`src/rtl/hex_event_reader.sv`:
```
// Purpose : read side of the hex event buffer. Fetches event_count 64-bit records from buffer_base,
//           unpacks them to (q, r, depth, material) and streams them in order on a valid/ready port.
// Latency : first mem_re one cycle after frame_start; response to valid_out is one cycle when the FIFO is empty.
// Backpres: reads are credit-limited so outstanding + FIFO occupancy never exceeds FIFO_DEPTH.
//           mem_rvalid is therefore never stalled, and ready_in low stops fetching once credit runs out.
// Ports   : clk/reset (async, active-high); frame_start/buffer_base/event_count start a frame;
//           mem_addr/mem_re/mem_ready form the request port; mem_rvalid/mem_rdata return in-order responses;
//           valid_out/ready_in/q/r/depth/material form the event stream; busy and frame_done give frame status.
// Option  : define HEX_READER_DEPTH_CULL_EN to add depth_max. It is latched at frame_start, and records
//           deeper than depth_max are dropped on return.

// Small in-order FIFO with a synchronous flush. A push is accepted when the FIFO is full if a pop
// happens in the same cycle.
module hex_event_fifo #(
  parameter int W     = 48,
  parameter int DEPTH = 4
) (
  input  logic                     clk_i,
  input  logic                     rst_i,
  input  logic                     flush_i,
  input  logic                     wr_vld_i,
  input  logic [W-1:0]             wr_dat_i,
  output logic                     rd_vld_o,
  input  logic                     rd_rdy_i,
  output logic [W-1:0]             rd_dat_o,
  output logic [$clog2(DEPTH):0]   count_o
);
  localparam int AW = $clog2(DEPTH);

  logic [W-1:0]  mem_q [DEPTH];
  logic [AW-1:0] wr_ptr_q, rd_ptr_q;
  logic [AW:0]   cnt_q;
  logic          push, pop;

  assign pop      = rd_rdy_i && (cnt_q != '0);
  assign push     = wr_vld_i && ((cnt_q != (AW+1)'(DEPTH)) || pop);
  assign rd_vld_o = (cnt_q != '0);
  assign rd_dat_o = mem_q[rd_ptr_q];
  assign count_o  = cnt_q;

  always_ff @(posedge clk_i or posedge rst_i) begin
    if (rst_i) begin
      wr_ptr_q <= '0;
      rd_ptr_q <= '0;
      cnt_q    <= '0;
    end else if (flush_i) begin
      wr_ptr_q <= '0;
      rd_ptr_q <= '0;
      cnt_q    <= '0;
    end else begin
      if (push) wr_ptr_q <= wr_ptr_q + AW'(1);
      if (pop)  rd_ptr_q <= rd_ptr_q + AW'(1);
      cnt_q <= cnt_q + (AW+1)'(push) - (AW+1)'(pop);
    end
  end

  always_ff @(posedge clk_i) begin
    if (push && !flush_i) mem_q[wr_ptr_q] <= wr_dat_i;
  end
endmodule

module hex_event_reader #(
  parameter int FIFO_DEPTH  = 4,
  parameter int ADDR_STRIDE = 8
) (
  input  logic               clk,
  input  logic               reset,
  input  logic               frame_start,
  input  logic [31:0]        buffer_base,
  input  logic [31:0]        event_count,
`ifdef HEX_READER_DEPTH_CULL_EN
  input  logic [7:0]         depth_max,
`endif
  output logic [31:0]        mem_addr,
  output logic               mem_re,
  input  logic               mem_ready,
  input  logic               mem_rvalid,
  input  logic [63:0]        mem_rdata,
  output logic               valid_out,
  input  logic               ready_in,
  output logic signed [15:0] q,
  output logic signed [15:0] r,
  output logic [7:0]         depth,
  output logic [7:0]         material,
  output logic               busy,
  output logic               frame_done
);
  localparam int CW = $clog2(FIFO_DEPTH) + 1;  // holds 0..FIFO_DEPTH

  typedef enum logic [1:0] {IDLE, FETCH, DRAIN, DONE} state_t;

  state_t        state_q, state_d;
  logic [31:0]   base_q, base_d, count_q, count_d;
  logic [31:0]   issued_q, issued_d, accepted_q, accepted_d;
  logic [CW-1:0] outst_q, outst_d;      // requests of the current frame still owed a response
  logic [CW-1:0] discard_q, discard_d;  // responses still owed to an aborted frame
  logic [CW-1:0] fifo_cnt;
  logic [CW+1:0] credit_used;
  logic          issue, resp_old, resp_cur, cull, push, pop, fifo_vld;
  logic [47:0]   fifo_head;
  logic          unused_rsvd;

  assign unused_rsvd = ^mem_rdata[15:0];

  // Credit is the only thing that can drop mem_re while a request is pending. Credit only shrinks
  // on an accepted request, so a pending request stays stable until mem_ready accepts it.
  assign credit_used = (CW+2)'(outst_q) + (CW+2)'(discard_q) + (CW+2)'(fifo_cnt);
  assign mem_re      = (state_q == FETCH) && (issued_q != count_q) &&
                       (credit_used < (CW+2)'(FIFO_DEPTH));
  assign mem_addr    = base_q + issued_q * 32'(ADDR_STRIDE);
  assign issue       = mem_re && mem_ready;

  // Old-frame responses come first because responses return in order.
  assign resp_old = mem_rvalid && (discard_q != '0);
  assign resp_cur = mem_rvalid && (discard_q == '0) && (outst_q != '0);

`ifdef HEX_READER_DEPTH_CULL_EN
  logic [7:0] depth_max_q;
  always_ff @(posedge clk or posedge reset) begin
    if (reset)            depth_max_q <= '0;
    else if (frame_start) depth_max_q <= depth_max;
  end
  assign cull = resp_cur && (mem_rdata[31:24] > depth_max_q);
`else
  assign cull = 1'b0;
`endif

  // A response arriving on the restart cycle belongs to the old frame and is dropped.
  assign push = resp_cur && !cull && !frame_start;
  assign pop  = fifo_vld && ready_in;

  hex_event_fifo #(.W(48), .DEPTH(FIFO_DEPTH)) u_fifo (
    .clk_i    (clk),
    .rst_i    (reset),
    .flush_i  (frame_start),
    .wr_vld_i (push),
    .wr_dat_i (mem_rdata[63:16]),
    .rd_vld_o (fifo_vld),
    .rd_rdy_i (ready_in),
    .rd_dat_o (fifo_head),
    .count_o  (fifo_cnt)
  );

  assign valid_out                 = fifo_vld;
  assign {q, r, depth, material}   = fifo_vld ? fifo_head : 48'd0;
  assign busy                      = (state_q == FETCH) || (state_q == DRAIN);
  assign frame_done                = (state_q == DONE);

  always_comb begin
    state_d    = state_q;
    base_d     = base_q;
    count_d    = count_q;
    issued_d   = issued_q + 32'(issue);
    accepted_d = accepted_q + 32'(pop) + 32'(cull);  // culled records count as accepted
    outst_d    = outst_q + CW'(issue) - CW'(resp_cur);
    discard_d  = discard_q - CW'(resp_old);
    case (state_q)
      IDLE:  state_d = IDLE;
      FETCH: if (issued_d == count_q) state_d = (accepted_d == count_q) ? DONE : DRAIN;
      DRAIN: if (accepted_d == count_q) state_d = DONE;
      DONE:  state_d = IDLE;
      default: state_d = IDLE;
    endcase
    if (frame_start) begin
      // Any request still owed (including one accepted this cycle) moves to the discard count.
      base_d     = buffer_base;
      count_d    = event_count;
      issued_d   = '0;
      accepted_d = '0;
      discard_d  = discard_d + outst_d;
      outst_d    = '0;
      state_d    = (event_count == 32'd0) ? DONE : FETCH;
    end
  end

  always_ff @(posedge clk or posedge reset) begin
    if (reset) begin
      state_q    <= IDLE;
      base_q     <= '0;
      count_q    <= '0;
      issued_q   <= '0;
      accepted_q <= '0;
      outst_q    <= '0;
      discard_q  <= '0;
    end else begin
      state_q    <= state_d;
      base_q     <= base_d;
      count_q    <= count_d;
      issued_q   <= issued_d;
      accepted_q <= accepted_d;
      outst_q    <= outst_d;
      discard_q  <= discard_d;
    end
  end
endmodule

```
`config.mk`:
```
export PLATFORM = ihp-sg13g2
export DESIGN_NAME = hex_event_reader
export DESIGN_NICKNAME = d
export VERILOG_FILES = /design/src/rtl/hex_event_reader.sv
export SDC_FILE = /design/constraint.sdc
export NUM_CORES = 1
export LEC_CHECK = 0
export BUFFER_PORTS_ARGS = -buffer_cell sg13g2_buf_2
export CORE_ASPECT_RATIO = 0.6
export CORE_MARGIN = 25
export CORE_UTILIZATION = 46
export DETAILED_ROUTE_END_ITERATION = 12
export PLACE_DENSITY = 0.66
export RECOVER_POWER = 100
export SETUP_SLACK_MARGIN = 0.5
export SLEW_MARGIN = 20
export SYNTH_ARGS = -nofsm -noshare
export SYNTH_HDL_FRONTEND = slang
export SYNTH_SLANG_ARGS = --single-unit
```
`constraint.sdc`:
```
create_clock -name clk -period 3.29 [get_ports clk]
set_input_delay 0.329 -clock clk [delete_from_list [all_inputs] [get_ports clk]]
set_output_delay 0.329 -clock clk [all_outputs]
set_load 0.005 [all_outputs]
```
* Word level (Yosys, flattened, before mapping)
Memory sizes are Yosys's and may differ from the RTL's. Index checks and enable logic that the tools add are counted.
Word-level totals: flip-flop bits (word level) 143, memory bits (writable) 192, input port bits 134, output and inout bits 84, logic and storage cells 75, memories kept 1
Memories:
- u_fifo.mem_q | depth 4, bits a word 48, rd ports 1, clocked after memory_dff 0, wr ports 1, line 30 | logic [W-1:0] mem_q [DEPTH];
Cells by class: add/subtract/negate cells 13, order comparisons 1, equal/unequal tests 9, mux-type cells 18, reductions and logical operators 23
Operators with widths (count):
- $add A32 B1 Y32 | 2
- $eq A32 B32 Y1 | 2
- $mux W32 | 2
- $mux W48 | 1
- $add A32 B32 Y32 | 1
- $logic_not A32 Y1 | 1
- $ne A32 B32 Y1 | 1
- $mux W2 | 8
- $logic_and A1 B1 Y1 | 10
- $mux W3 | 3
- $reduce_bool A3 Y1 | 3
- $sub A3 B1 Y3 | 3
- $add A3 B1 Y3 | 2
- $ne A3 B2 Y1 const B | 2
- $pmux W2 S3 | 1
- $add A4 B3 Y5 | 1
- $lt A5 B3 Y1 const B | 1
- $add A2 B1 Y2 const B | 2
- $add A3 B3 Y4 | 1
- $eq A2 B2 Y1 const B | 2
- $reduce_bool A2 Y1 | 2
- $add A3 B3 Y3 | 1
- $logic_not A3 Y1 | 1
- $mux W1 | 3
- 7 further kinds | 8

* Logic depth before layout (Yosys ltp)
Gate-level depths: netlist of run 1.
depth in word-level cells 10, mapped depth 19, gate-level depth less buffers 14

* Modules after synthesis
Synthesis of run 1 repeated with hierarchy kept, for this count alone.
Second synthesis, totals: cells, all modules 1649, area total of the unflattened synthesis 33299.0 µm²
Modules (own cells, without submodules):
- hex_event_reader | times used 1, cells each 1127, area each 17112.7 µm², seq. area each 6662.5 µm²
- hex_event_fifo | times used 1, cells each 522, area each 16186.3 µm², seq. area each 9748.8 µm²

* Least setup slack after synthesis of run 1
OpenSTA, ideal clock, no wires.
path type input-to-reg, from input port ready_in, to register state_q[0], library setup time 121 ps, data arrival time 2397 ps, slack 771 ps, cell stages on the path 19, buffers on the path 5, cell sequence buf_8 -> inv_1 -> nor4_2 -> and4_1 -> buf_2 -> nand4_1 -> buf_4 -> nor4_2 -> and4_1 -> buf_2 -> and4_1 -> buf_2 -> nand2_2 -> xor2_1 -> nor2_2 -> a21o_1 -> o21ai_1 -> nor4_2 -> or3_1
On the way: word-level cells in the longest chain between the ends 7, elaborated cells between the ends (all ways) 9
RTL lines:
- from (decl) | line 80 | input logic ready_in,
- $logic_and A1 B1 Y1 * | line 130 | assign pop = fifo_vld && ready_in;
- $add A32 B1 Y32 * | line 154 | accepted_d = accepted_q + 32'(pop) + 32'(cull);
- $eq A32 B32 Y1 * | line 159, 160
- $mux W1 | line 159 | FETCH: if (issued_d == count_q) state_d = (accepted_d == count_q) ? DONE : DRAIN;
- $mux W2 | line 159
- $pmux W2 S3 | line 157 | case (state_q)
- $mux W2 | line 164 | if (frame_start) begin
- to (signal assigned) | line 186 | state_q <= state_d;
- to (decl) | line 92 | state_t state_q, state_d;
Every way passes the cells marked *; elsewhere a longest branch is shown, timed or not. The select of a mux whose other input is x is not followed. A chain may end at the register's enable or synchronous reset.

* Worst setup path in the final report of run 1
from register issued_q[1], to output port mem_addr[5]
On the way: word-level cells in the longest chain between the ends 1
RTL lines:
- from (decl) | line 94 | logic [31:0] issued_q, issued_d, accepted_q, accepted_d;
- from (signal assigned) | line 189 | issued_q <= issued_d;
- $add A32 B32 Y32 | line 110 | assign mem_addr = base_q + issued_q * 32'(ADDR_STRIDE);
- to (decl) | line 74 | output logic [31:0] mem_addr,
Every way passes these cells.

==> results of run 1 <==
[flip-flops by register name, summed over array words and instances, names as in the netlist]
register         flops
issued_q            32
u_fifo.wr_ptr_q      2
count_q             32
state_q              2
base_q              32
discard_q            3
u_fifo.rd_ptr_q      2
outst_q              3
u_fifo.count_o       3
accepted_q          32
u_fifo.mem_q       192
[power by group]
group / internal (mW) / switching, mW
Combinational: 0.827 / 0.601
Clock: 2.52 / 1.28
Sequential: 6.21 / 0.234
[tightest hold or removal path: cells and delay by family]
kind | cells | cell delay (ns)
compound gates | 1 | 0.04
buf+inv | 1 | 0.06
simple gates | 1 | 0.03
[what timing repair did]
item / CTS / global route
endpoints found under the setup margin: 13 / 18
endpoints found under the hold margin: 0 / 0
setup buffers: 51 / 96
pin swaps: 20 / 52
resized for setup: 19 / 62
[routing by layer]
layer / vias up / GRT usage / routed length, um
Metal1: 6944 / - / -
Metal2: 6138 / 0.1884 / 34830
Metal3: 298 / 0.1435 / 31610
Metal4: 15 / 0.0007895 / 1542
Metal5: - / 0.002826 / 447
[stage by stage]
| step | hold WS (ns) | setup WS, ns | instances | cell area [um2] | total power, mW |
|---|---|---|---|---|---|
| 4_1_cts | 0.1698 | 0.3405 | 2134 | 38870 | 11.65 |
| 3_5_place_dp | 0.3098 | 0.3553 | 2025 | 35780 | 7.810 |
| 3_3_place_gp | 0.3083 | 0.4198 | 2025 | 35780 | 7.774 |
| 6_report | 0.2169 | -0.01857 | 2230 | 39500 | 11.67 |
| 5_1_grt | 0.1685 | -0.2318 | 2230 | 39500 | 12.03 |
| 2_1_floorplan | 0.2968 | 0.7715 | 1879 | 34550 | 7.423 |
[area by class of cell]
class | instances | area (um2)
Clock inverter | 1 | 5.443
Fill cell | 3707 | 31140
Clock buffer | 57 | 2586
Inverter | 52 | 284.9
Tie cell | 192 | 1393
Timing Repair Buffer | 480 | 3841
Multi-Input combinational cell | 1113 | 14960
Sequential cell | 335 | 16440
[placed cells by master, fill, tap and decap left out, types with 8 or more instances in the layout]
| cell type | n |
|---|---|
| or2_1 | 15 |
| a21o_1 | 17 |
| inv_1 | 52 |
| and2_1 | 64 |
| buf_2 | 166 |
| and3_1 | 8 |
| dfrbpq_2 | 15 |
| nor2_1 | 127 |
| and4_1 | 10 |
| xnor2_1 | 146 |
| o21ai_1 | 79 |
| nor2b_1 | 14 |
| mux2_1 | 249 |
| buf_1 | 310 |
| nand4_1 | 19 |
| nand2b_1 | 13 |
| nand2_1 | 78 |
| nor3_1 | 33 |
| a21oi_1 | 31 |
| mux4_1 | 49 |
| a22oi_1 | 18 |
| dfrbpq_1 | 320 |
| xor2_1 | 46 |
| nor4_1 | 18 |
| buf_16 | 57 |
| tiehi | 192 |
| nand3_1 | 30 |
[synth_stat cells (all sizes together)]
master / n / area (um2)
and3: 8 / 101.6
inv: 52 / 283.0
mux4: 49 / 1867
dfrbpq: 335 / 16410
nand4: 19 / 206.8
nand3b: 4 / 50.80
a21oi: 38 / 350.2
a221oi: 6 / 87.09
tiehi: 1 / 7.258
nand2: 82 / 602.4
mux2: 249 / 4518
o21ai: 79 / 716.7
xor2: 46 / 667.7
nor2: 131 / 965.3
nand2b: 14 / 127.0
xnor2: 146 / 2119
and2: 65 / 589.7
nand3: 30 / 272.2
buf: 187 / 1569
or3: 7 / 88.91
a21o: 17 / 215.9
nor3: 35 / 339.3
or2: 15 / 136.1
nor4: 24 / 304.8
a22oi: 18 / 195.3
and4: 10 / 145.2
nor2b: 15 / 136.1
or4: 6 / 87.09
[logic make-up after synthesis]
family          Yosys count  synth area share
compound gates          158           0.04720
xor+xnor                192           0.08404
buf+inv                 239           0.05586
flops                   335            0.4949
mux                     298            0.1925
other cells               1         0.0002189
simple gates            465            0.1252
[worst paths after layout]
check / start / endpoint / slack, ns / cells after the start
worst max register to register: issued_q[12] / state_q[0] / 0.13 / 20
min in group asynchronous: reset / accepted_q[27] / 0.56 / 2
worst min-delay path: buffer_base[20] / base_q[20] / 0.22 / 3
max in group asynchronous: reset / base_q[3] / 1.70 / 6
worst max-delay path: issued_q[1] / mem_addr[5] / -0.02 / 34
worst min register to register: base_q[2] / base_q[2] / 0.31 / 1
==> results.txt, run 1 <==
GPL Wtd Cong = 0.5397
Max-slew headroom = 0.8318
Max Cap Violations = 0
CTS Root Cell = buf_16
CTS tree = built
Unique masters post-synth = 37
Initial antenna violation count = 0
Die Span X = 396.6 um
CP bufs+invs = 31
# clock sinks = 335
Synthesized instance count = 1688
Hold buffers post-CTS = 0
Skew-Pair Late Insertion Delay = 0.28 ns
Tapcells = 0
Max Fclk = 0.3022 GHz
Min-delay worst type = primary input to flip-flop
Share of cells above drive strength 1 = 0.1206
# diodes = 0
Outcome = finished with violations
CP Launch Type = flip-flop
First-pass GRT wire length = 100.3 mm
# IOs = 218
Pleak = 2193 nW
Final Worst Setup Slack = -0.01857 ns
H-tree levels = 3
Final #Nets = 2359
Crit-path slowest cell = dfrbpq_2
Core Region = 0.07064 mm2
Grt total ovfl = 0
Syn avg cell area = 19.65 um2
Worst Path Arrival = 2.98 ns
Register area share after synthesis = 0.4949
Initial Util = 0.4694
Ys Warns = 1
Max incr delay on CP = 0.20 ns
Iter 0 DRT Violations = 609
Final period util = 1.006
Fin Setup TNS = -0.01857 ns
Crit path kind = flip-flop to output pin
Drt total wl = 68.44 mm
Die area = 0.1023 mm2
Final-report hold violation count = 0
Port bufs = 201
Final ANT Viol Nets = 0
Pwr Density = 295.5 mW/mm2
Die Y = 258.0 um
Vias in the first global route = 14005
Vias per cell = 6.007
Area of the mapped netlist = 0.03316 mm2
Max Root-Sink Buffers = 3
Setup Viol. Count Final = 1
DR vias = 13395
Skew final = 0.008760 ns
Failing checks = negative setup slack
Hpwl dp = 51.35 mm
Area grow syn2layout = 19.13%
FP Rows = 54
First-pass DRT Iterations = 4
FF+latch count, synth = 335
Crit-path most repeated cell = buf_1
Worst-Margin Slew = 0.4219 ns
RSZ-0062 raised after global routing = yes
CTS Buf Count = 51
Max-fanout violation count = 0
Total track usage = 0.08281
Worst-path clk slew = 0.03 ns
Peak VDD IR = 0.004653 V
DRC = 0
Setup crit end kind = output pin
Routed len/inst = 30.69 um
Post-layout util = 0.5592
Post-route minimum period = 3.309 ns
Final Max Slew Viols = 0
Pin count of the biggest net entering global routing = 9
Worst Path Required = 2.96 ns
Delay-heaviest family, CP = buffers and inverters
CP max FO = 4
No activity file was read; power rests on OpenSTA's default activity.
==> run 2, diff against run 1 <==
--- a/config.mk
+++ b/config.mk
@@ -5,6 +5,7 @@
 export SDC_FILE = /design/constraint.sdc
 export NUM_CORES = 1
 export LEC_CHECK = 0
+export ABC_AREA = 1
 export BUFFER_PORTS_ARGS = -buffer_cell sg13g2_buf_2
 export CORE_ASPECT_RATIO = 0.6
 export CORE_MARGIN = 25
==> run 2 against run 1 <==
- setup slack worse by 0.92 ns
- critical path type unchanged
- final area grew 8.1%
- the run still ends with negative setup slack unresolved
- global-route usage is 1.2 points higher
- fmax is 22% lower
==> results.txt, run 2 <==
Top FF cell, synth = dfrbpq_1
Iter 0 DRT Violations = 887 (+46%)
Pwr Density = 261.1 mW/mm2 (-12%)
Outcome = finished with violations
Port bufs = 201 (unchanged)
Die Span X = 395.1 um (-0.39%)
Post-route minimum period = 4.231 ns (+0.9226 ns)
Yosys top cell by area = dfrbpq_1
Final Max Slew Viols = 0 (unchanged)
Unique masters post-synth = 31 (-16%)
Skew final = 0.006914 ns (-0.001846 ns)
Synth top area cells = dfrbpq_1, nand2_1, o21ai_1, inv_1, a21oi_1
Synth top area share = 0.4993 (+0.004417)
Initial Util = 0.4672 (-0.002217)
Top cells by count, synth = nand2_1, dfrbpq_1, o21ai_1
Hpwl dp = 57.29 mm (+12%)
Crit-path slowest cell = dfrbpq_2
# IOs = 218 (unchanged)
Setup crit start = issued_q[1]
Final ANT Viol Nets = 0 (unchanged)
Max-slew headroom = 0.8040 (-0.02773)
Max Cap Violations = 0 (unchanged)
DRC = 0 (unchanged)
Die area = 0.1016 mm2 (-0.74%)
DR vias = 17734 (+32%)
Tapcells = 0 (unchanged)
CTS tree = built
RSZ-0062 raised after global routing = yes
FF+latch count, synth = 335 (unchanged)
Worst-Margin Slew = 0.4914 ns (+0.06952 ns)
Drt total wl = 76.92 mm (+12%)
Max-fanout violation count = 0 (unchanged)
Pleak = 1965 nW (-10%)
CP Launch Type = flip-flop
Failing checks = negative setup slack
R2R Path Start = issued_q[27]
Setup Viol. Count Final = 26 (+25)
First-pass DRT Iterations = 5 (+1)
CTS Buf Count = 51 (unchanged)
Pre-CTS WS = -0.3201 ns (-0.6754 ns)
Share of cells above drive strength 1 = 0.1041 (-0.01656)
FP Rows = 54 (unchanged)
Worst Path Required = 2.96 ns (about the same)
Grt total ovfl = 0 (unchanged)
Routed len/inst = 23.54 um (-23%)
CP max FO = 3 (-1)
Crit-path most repeated cell = buf_1
CTS Root Cell = buf_16
GPL Wtd Cong = 0.5019 (-7.0%)
Core Region = 0.07035 mm2 (-0.42%)
Dpl cells = 2936 (+45%)
Max Fclk = 0.2363 GHz (-22%)
First-pass GRT wire length = 116.6 mm (+16%)
Most common cell after layout, fill and taps aside = buf_1
Worst R2R Path Depth = 35 (+75%)
Dominant cell by count in the synthesized netlist = nand2_1
Max Root-Sink Buffers = 3 (unchanged)
Register area share after synthesis = 0.4993 (+0.004417)
Syn avg cell area = 14.33 um2 (-27%)
Overall power = 11.15 mW (-4.5%)
Ys Warns = 1 (unchanged)
Final Worst Setup Slack = -0.9412 ns (-0.9226 ns)
Reg2reg end = state_q[1]
# diodes = 0 (unchanged)
Synthesized instance count = 2293 (+36%)
R2R setup slack = -0.61 ns (-0.74 ns)
Total track usage = 0.09512 (+0.01231)
Initial antenna violation count = 0 (unchanged)
Vias in the first global route = 17906 (+28%)
Crit path kind = flip-flop to output pin
Commonest cells after routing, fill and taps aside = buf_1, nand2_1, dfrbpq_1
Area of the mapped netlist = 0.03287 mm2 (-0.89%)
Area grow syn2layout = 29.88%
Skew-Pair Late Insertion Delay = 0.28 ns (about the same)
# clock sinks = 335 (unchanged)
CP Capture Point = mem_addr[4]
Final period util = 1.286 (+0.2804)
H-tree levels = 3 (unchanged)
Hold buffers post-CTS = 0 (unchanged)
Min-delay worst type = primary input to flip-flop
Pin count of the biggest net entering global routing = 9 (unchanged)
Max incr delay on CP = 0.20 ns (about the same)
Vias per cell = 5.428 (-9.6%)
Worst Path Arrival = 3.90 ns (+0.92 ns)
Setup crit end kind = output pin
Finished Layout Cells = 3267 (+47%)
Final-report hold violation count = 0 (unchanged)
Die Y = 257.1 um (-0.36%)
Worst-path clk slew = 0.03 ns (about the same)
Max reg flops = 192 (unchanged)
Largest Register = u_fifo.mem_q
Peak VDD IR = 0.004611 V (-0.90%)
Final #Nets = 3396 (+44%)
[run 2: cell types whose count changed after synthesis, moves of 22 or more]
cell and delta:
a21oi_1 +115, and2_1 -60, buf_1 -23, inv_1 +215, mux2_1 -233, mux4_1 -49, nand2_1 +384, nand2b_1 +108
nand3_1 +85, o21ai_1 +223, xnor2_1 -61, xor2_1 -22
[run 2: worst min path at each step]
stage / endpoint / slack [ns] / startpoint / cells past startpoint
floorplan: u_fifo.mem_q[0][0] / 0.27 / u_fifo.mem_q[0][0] / 2
global placement: u_fifo.mem_q[0][10] / 0.28 / u_fifo.mem_q[0][10] / 2
detailed placement: u_fifo.mem_q[0][10] / 0.28 / u_fifo.mem_q[0][10] / 2
CTS: base_q[16] / 0.16 / buffer_base[16] / 3
global route: base_q[16] / 0.16 / buffer_base[16] / 3
finish: base_q[16] / 0.21 / buffer_base[16] / 3
[run 2: cells by family (layout without fill, tap and decap cells)]
kind of cell	Yosys count	count (layout)	share of synthesized area
XOR/XNOR	109	109	0.04814
other	1	192	0.0002208
flip-flops	335	335	0.4993
AO/OA/AOI/OAI	458	458	0.1267
multiplexers	16	16	0.008832
buffers and inverters	419	1202	0.08137
AND/OR/NAND/NOR	955	955	0.2354
[run 2: area by class of cell]
type                       count  area, um2
clock inverter                 1      5.443
timing repair buffer         876       6782
inverter                     268       1466
sequential                   335      16430
tie                          192       1393
clock buffer                  57       2586
multi-input combinational   1538      14030
fill                        3753      27660
[run 2: power breakdown]
part / internal (mW) / switching, mW
clock: 2.52 / 1.28
combinational: 0.551 / 0.694
sequential: 5.97 / 0.128
[run 2: what timing repair did]
action | in CTS | in global routing
setup buffers | 216 | 57
pin swaps | 34 | 50
resized for setup | 48 | 62
setup endpoints to repair | 35 | 43
[run 2: through the flow]
step	area [um2]	hold slack, ns	util	setup TNS [ns]
floorplan	34320	0.2657	-	0
global placement	37900	0.2751	0.5387	-0.5247
detailed placement	37900	0.2789	0.5387	-1.197
CTS	42280	0.1622	0.6011	-6.547
global route	42690	0.1627	0.6068	-25.62
finish	42690	0.2127	0.6068	-14.62
[run 2: critical path, delay by kind of cell, from the launching register on]
| family | cells | cell delay (ns) |
|---|---|---|
| xor gates and xnor gates | 2 | 0.22 |
| buffers and inverters | 47 | 3.18 |
| DFF | 1 | 0.20 |
[run 2: routing by layer]
layer	vias to the layer above	routed length, um	track usage
Metal4	7	3325	0.004007
Metal5	-	36	0
Metal2	7923	38390	0.2188
Metal3	485	35170	0.1633
Metal1	9319	-	-
==> run 3, diff against run 2 <==
--- a/config.mk
+++ b/config.mk
@@ -6,7 +6,7 @@
 export NUM_CORES = 1
 export LEC_CHECK = 0
 export ABC_AREA = 1
-export BUFFER_PORTS_ARGS = -buffer_cell sg13g2_buf_2
+export BUFFER_PORTS_ARGS = -buffer_cell sg13g2_buf_1
 export CORE_ASPECT_RATIO = 0.6
 export CORE_MARGIN = 25
 export CORE_UTILIZATION = 46
==> run 3 against run 2 <==
- the flow still finishes with violations (negative setup slack)
- clock power about the same
- final area increased by 2.8%
- register-to-register slack improved by 0.40 ns
- count of clock-buffer cells in the layout unchanged
- combinational power about the same
- critical path depth decreased by 1
- wire length increased by 7.1%
- final cell count increased by 4.5%
- die area unchanged
- largest cell class unchanged
- largest power group unchanged
- highest routed layer unchanged
==> results.txt, run 3 (synthesis gave the netlist of run 2 again) <==
Outcome = finished with violations
Failing checks = negative setup slack
Max-slew headroom = 0.8259 (+0.02182)
Final-report hold violation count = 0 (unchanged)
Drt total wl = 82.40 mm (+7.1%)
Worst-Margin Slew = 0.4367 ns (-0.05472 ns)
Metal2 capacity usage during global routing = 0.2277 (+0.008933)
Area grow syn2layout = 33.46%
Worst R2R Path Depth = 32 (-8.6%)
Vias in the first global route = 18493 (+3.3%)
Max Cap Violations = 0 (unchanged)
Max incr delay on CP = 0.20 ns (about the same)
CP max FO = 3 (unchanged)
Crit-path slowest cell = dfrbpq_2
Die Span X = 395.1 um (unchanged)
Final instance area = 0.04386 mm2 (+2.8%)
GR Metal3 Demand/Resource = 0.1619 (-0.001394)
Initial Util = 0.4672 (unchanged)
Worst Path Required = 2.96 ns (about the same)
RSZ-0062 raised after global routing = yes
Hpwl dp = 56.28 mm (-1.8%)
# IOs = 218 (unchanged)
Commonest cells after routing, fill and taps aside = buf_1, nand2_1, dfrbpq_1
Core Region = 0.07035 mm2 (unchanged)
Peak VDD IR = 0.008624 V (+87%)
Max Root-Sink Buffers = 3 (unchanged)
Port bufs = 201 (unchanged)
DRC = 0 (unchanged)
Psw = 2.112 mW (+0.33%)
Skew final = 0.009893 ns (+0.002979 ns)
Comb power frac = 0.113 (about the same)
Cell depth of the worst setup path = 48 (-2.0%)
First-pass GRT wire length = 120.0 mm (+2.9%)
CTS Buf Count = 51 (unchanged)
Iter 0 DRT Violations = 1174 (+32%)
CTS tree = built
Final period util = 1.436 (+0.1502)
FP Rows = 54 (unchanged)
Max reg flops = 192 (unchanged)
Tapcells = 0 (unchanged)
GPL Wtd Cong = 0.5007 (-0.24%)
Final Max Slew Viols = 0 (unchanged)
Overall power = 11.15 mW (about the same)
Die area = 0.1016 mm2 (unchanged)
Post-route minimum period = 4.725 ns (+0.4940 ns)
Pwr Density = 254.1 mW/mm2 (-2.7%)
Hold buffers post-CTS = 0 (unchanged)
Setup crit end kind = output pin
Crit path kind = flip-flop to output pin
# clock sinks = 335 (unchanged)
Placement Cell Area = 0.03746 mm2 (-1.2%)
Crit-path most repeated cell = buf_1
First-pass DRT Iterations = 5 (unchanged)
Worst-path clk slew = 0.03 ns (about the same)
Total track usage = 0.09751 (+0.002392)
H-tree levels = 3 (unchanged)
DR vias = 18700 (+5.4%)
Min-delay worst type = primary input to flip-flop
CTS Root Cell = buf_16
Delay-heaviest family, CP = buffers and inverters
Routed len/inst = 24.13 um (+2.5%)
Largest Register = u_fifo.mem_q
CP bufs+invs = 44 (-6.4%)
Max Fclk = 0.2116 GHz (-10%)
Grt total ovfl = 0 (unchanged)
Pin count of the biggest net entering global routing = 9 (unchanged)
Sequential share of power = 0.547 (about the same)
CP Launch Type = flip-flop
Worst Path Arrival = 4.40 ns (+0.50 ns)
Final #Nets = 3544 (+4.4%)
Final ANT Viol Nets = 0 (unchanged)
Pre-CTS WS = -0.2588 ns (+0.06131 ns)
Sw frac = 0.1895 (+0.0006295)
Most common cell after layout, fill and taps aside = buf_1
Pleak = 1916 nW (-2.5%)
Skew-Pair Late Insertion Delay = 0.28 ns (about the same)
Max-fanout violation count = 0 (unchanged)
Hold Path Cell Cnt = 3 (unchanged)
Die Y = 257.1 um (unchanged)
Share of cells above drive strength 1 = 0.09048 (-0.01359)
Clk pwr share = 0.340 (about the same)
Initial antenna violation count = 0 (unchanged)
GR Layer Usage Metal4 = 0.004425 (+0.0004174)
Post-layout util = 0.6235 (+0.01674)
# diodes = 0 (unchanged)
Vias per cell = 5.476 (+0.88%)
Final Worst Setup Slack = -1.435 ns (-0.4940 ns)
Setup Viol. Count Final = 28 (+7.7%)
GR peak layer = Metal2
Internal = 9.032 mW (about the same)
Worst Hold Slack = 0.2140 ns (+0.001294 ns)
run 3: timing repair:
item / CTS / global route
setup buffers: 329 / 104
endpoints found under the setup margin: 35 / 47
hold endpoints to repair: 0 / 0
resized for setup: 57 / 144
pin swaps: 42 / 49
run 3: worst min-delay path: cells and delay by family:
family | cells | cell delay [ns]
buffers and inverters | 1 | 0.05
and+or+nand+nor | 1 | 0.04
AOI/OAI and AO/OA | 1 | 0.04
run 3: layout make-up:
cell class,count,area (um2)
clock buffer,57,2586
clock inverter,1,5.443
fill,3656,26480
inverter,268,1468
multi-input combinational,1538,14140
sequential,335,16430
tie,192,1393
timing repair buffer,1024,7842
run 3: per-layer routing:
metal	up-vias	wire [um]	share of wire
Metal3	705	35510	0.43
Metal5	-	449	0.0054
Metal4	14	5225	0.063
Metal1	9604	-	-
Metal2	8377	41210	0.50
run 3: final timing paths:
path                                      from                   to  slack (ns)
setup / recovery                   issued_q[1]          mem_addr[5]       -1.44
hold / removal                 buffer_base[13]           base_q[13]        0.21
setup reg to reg                   issued_q[1]         issued_q[29]       -0.21
hold reg to reg            u_fifo.mem_q[0][45]  u_fifo.mem_q[0][45]        0.28
max in group asynchronous                reset        accepted_q[7]        2.03
min in group asynchronous                reset       accepted_q[19]        0.46
run 3: per-stage QoR:
step / setup TNS, ns / cells
floorplan: 0 / 2484
global placement: -0.5446 / 2924
detailed placement: -1.048 / 2924
CTS: -6.991 / 3311
global route: -29.16 / 3415
finish: -20.32 / 3415
run 3: power by group through the flow:
stage          sequential (mW)  clock (mW)  combinational, mW
3_5_place_dp              6.13           0               1.09
5_1_grt                   6.12        3.98               1.40
2_1_floorplan             6.09           0              0.754
3_3_place_gp              6.12           0               1.06
4_1_cts                   6.09        3.82               1.16
6_report                  6.10        3.79               1.26
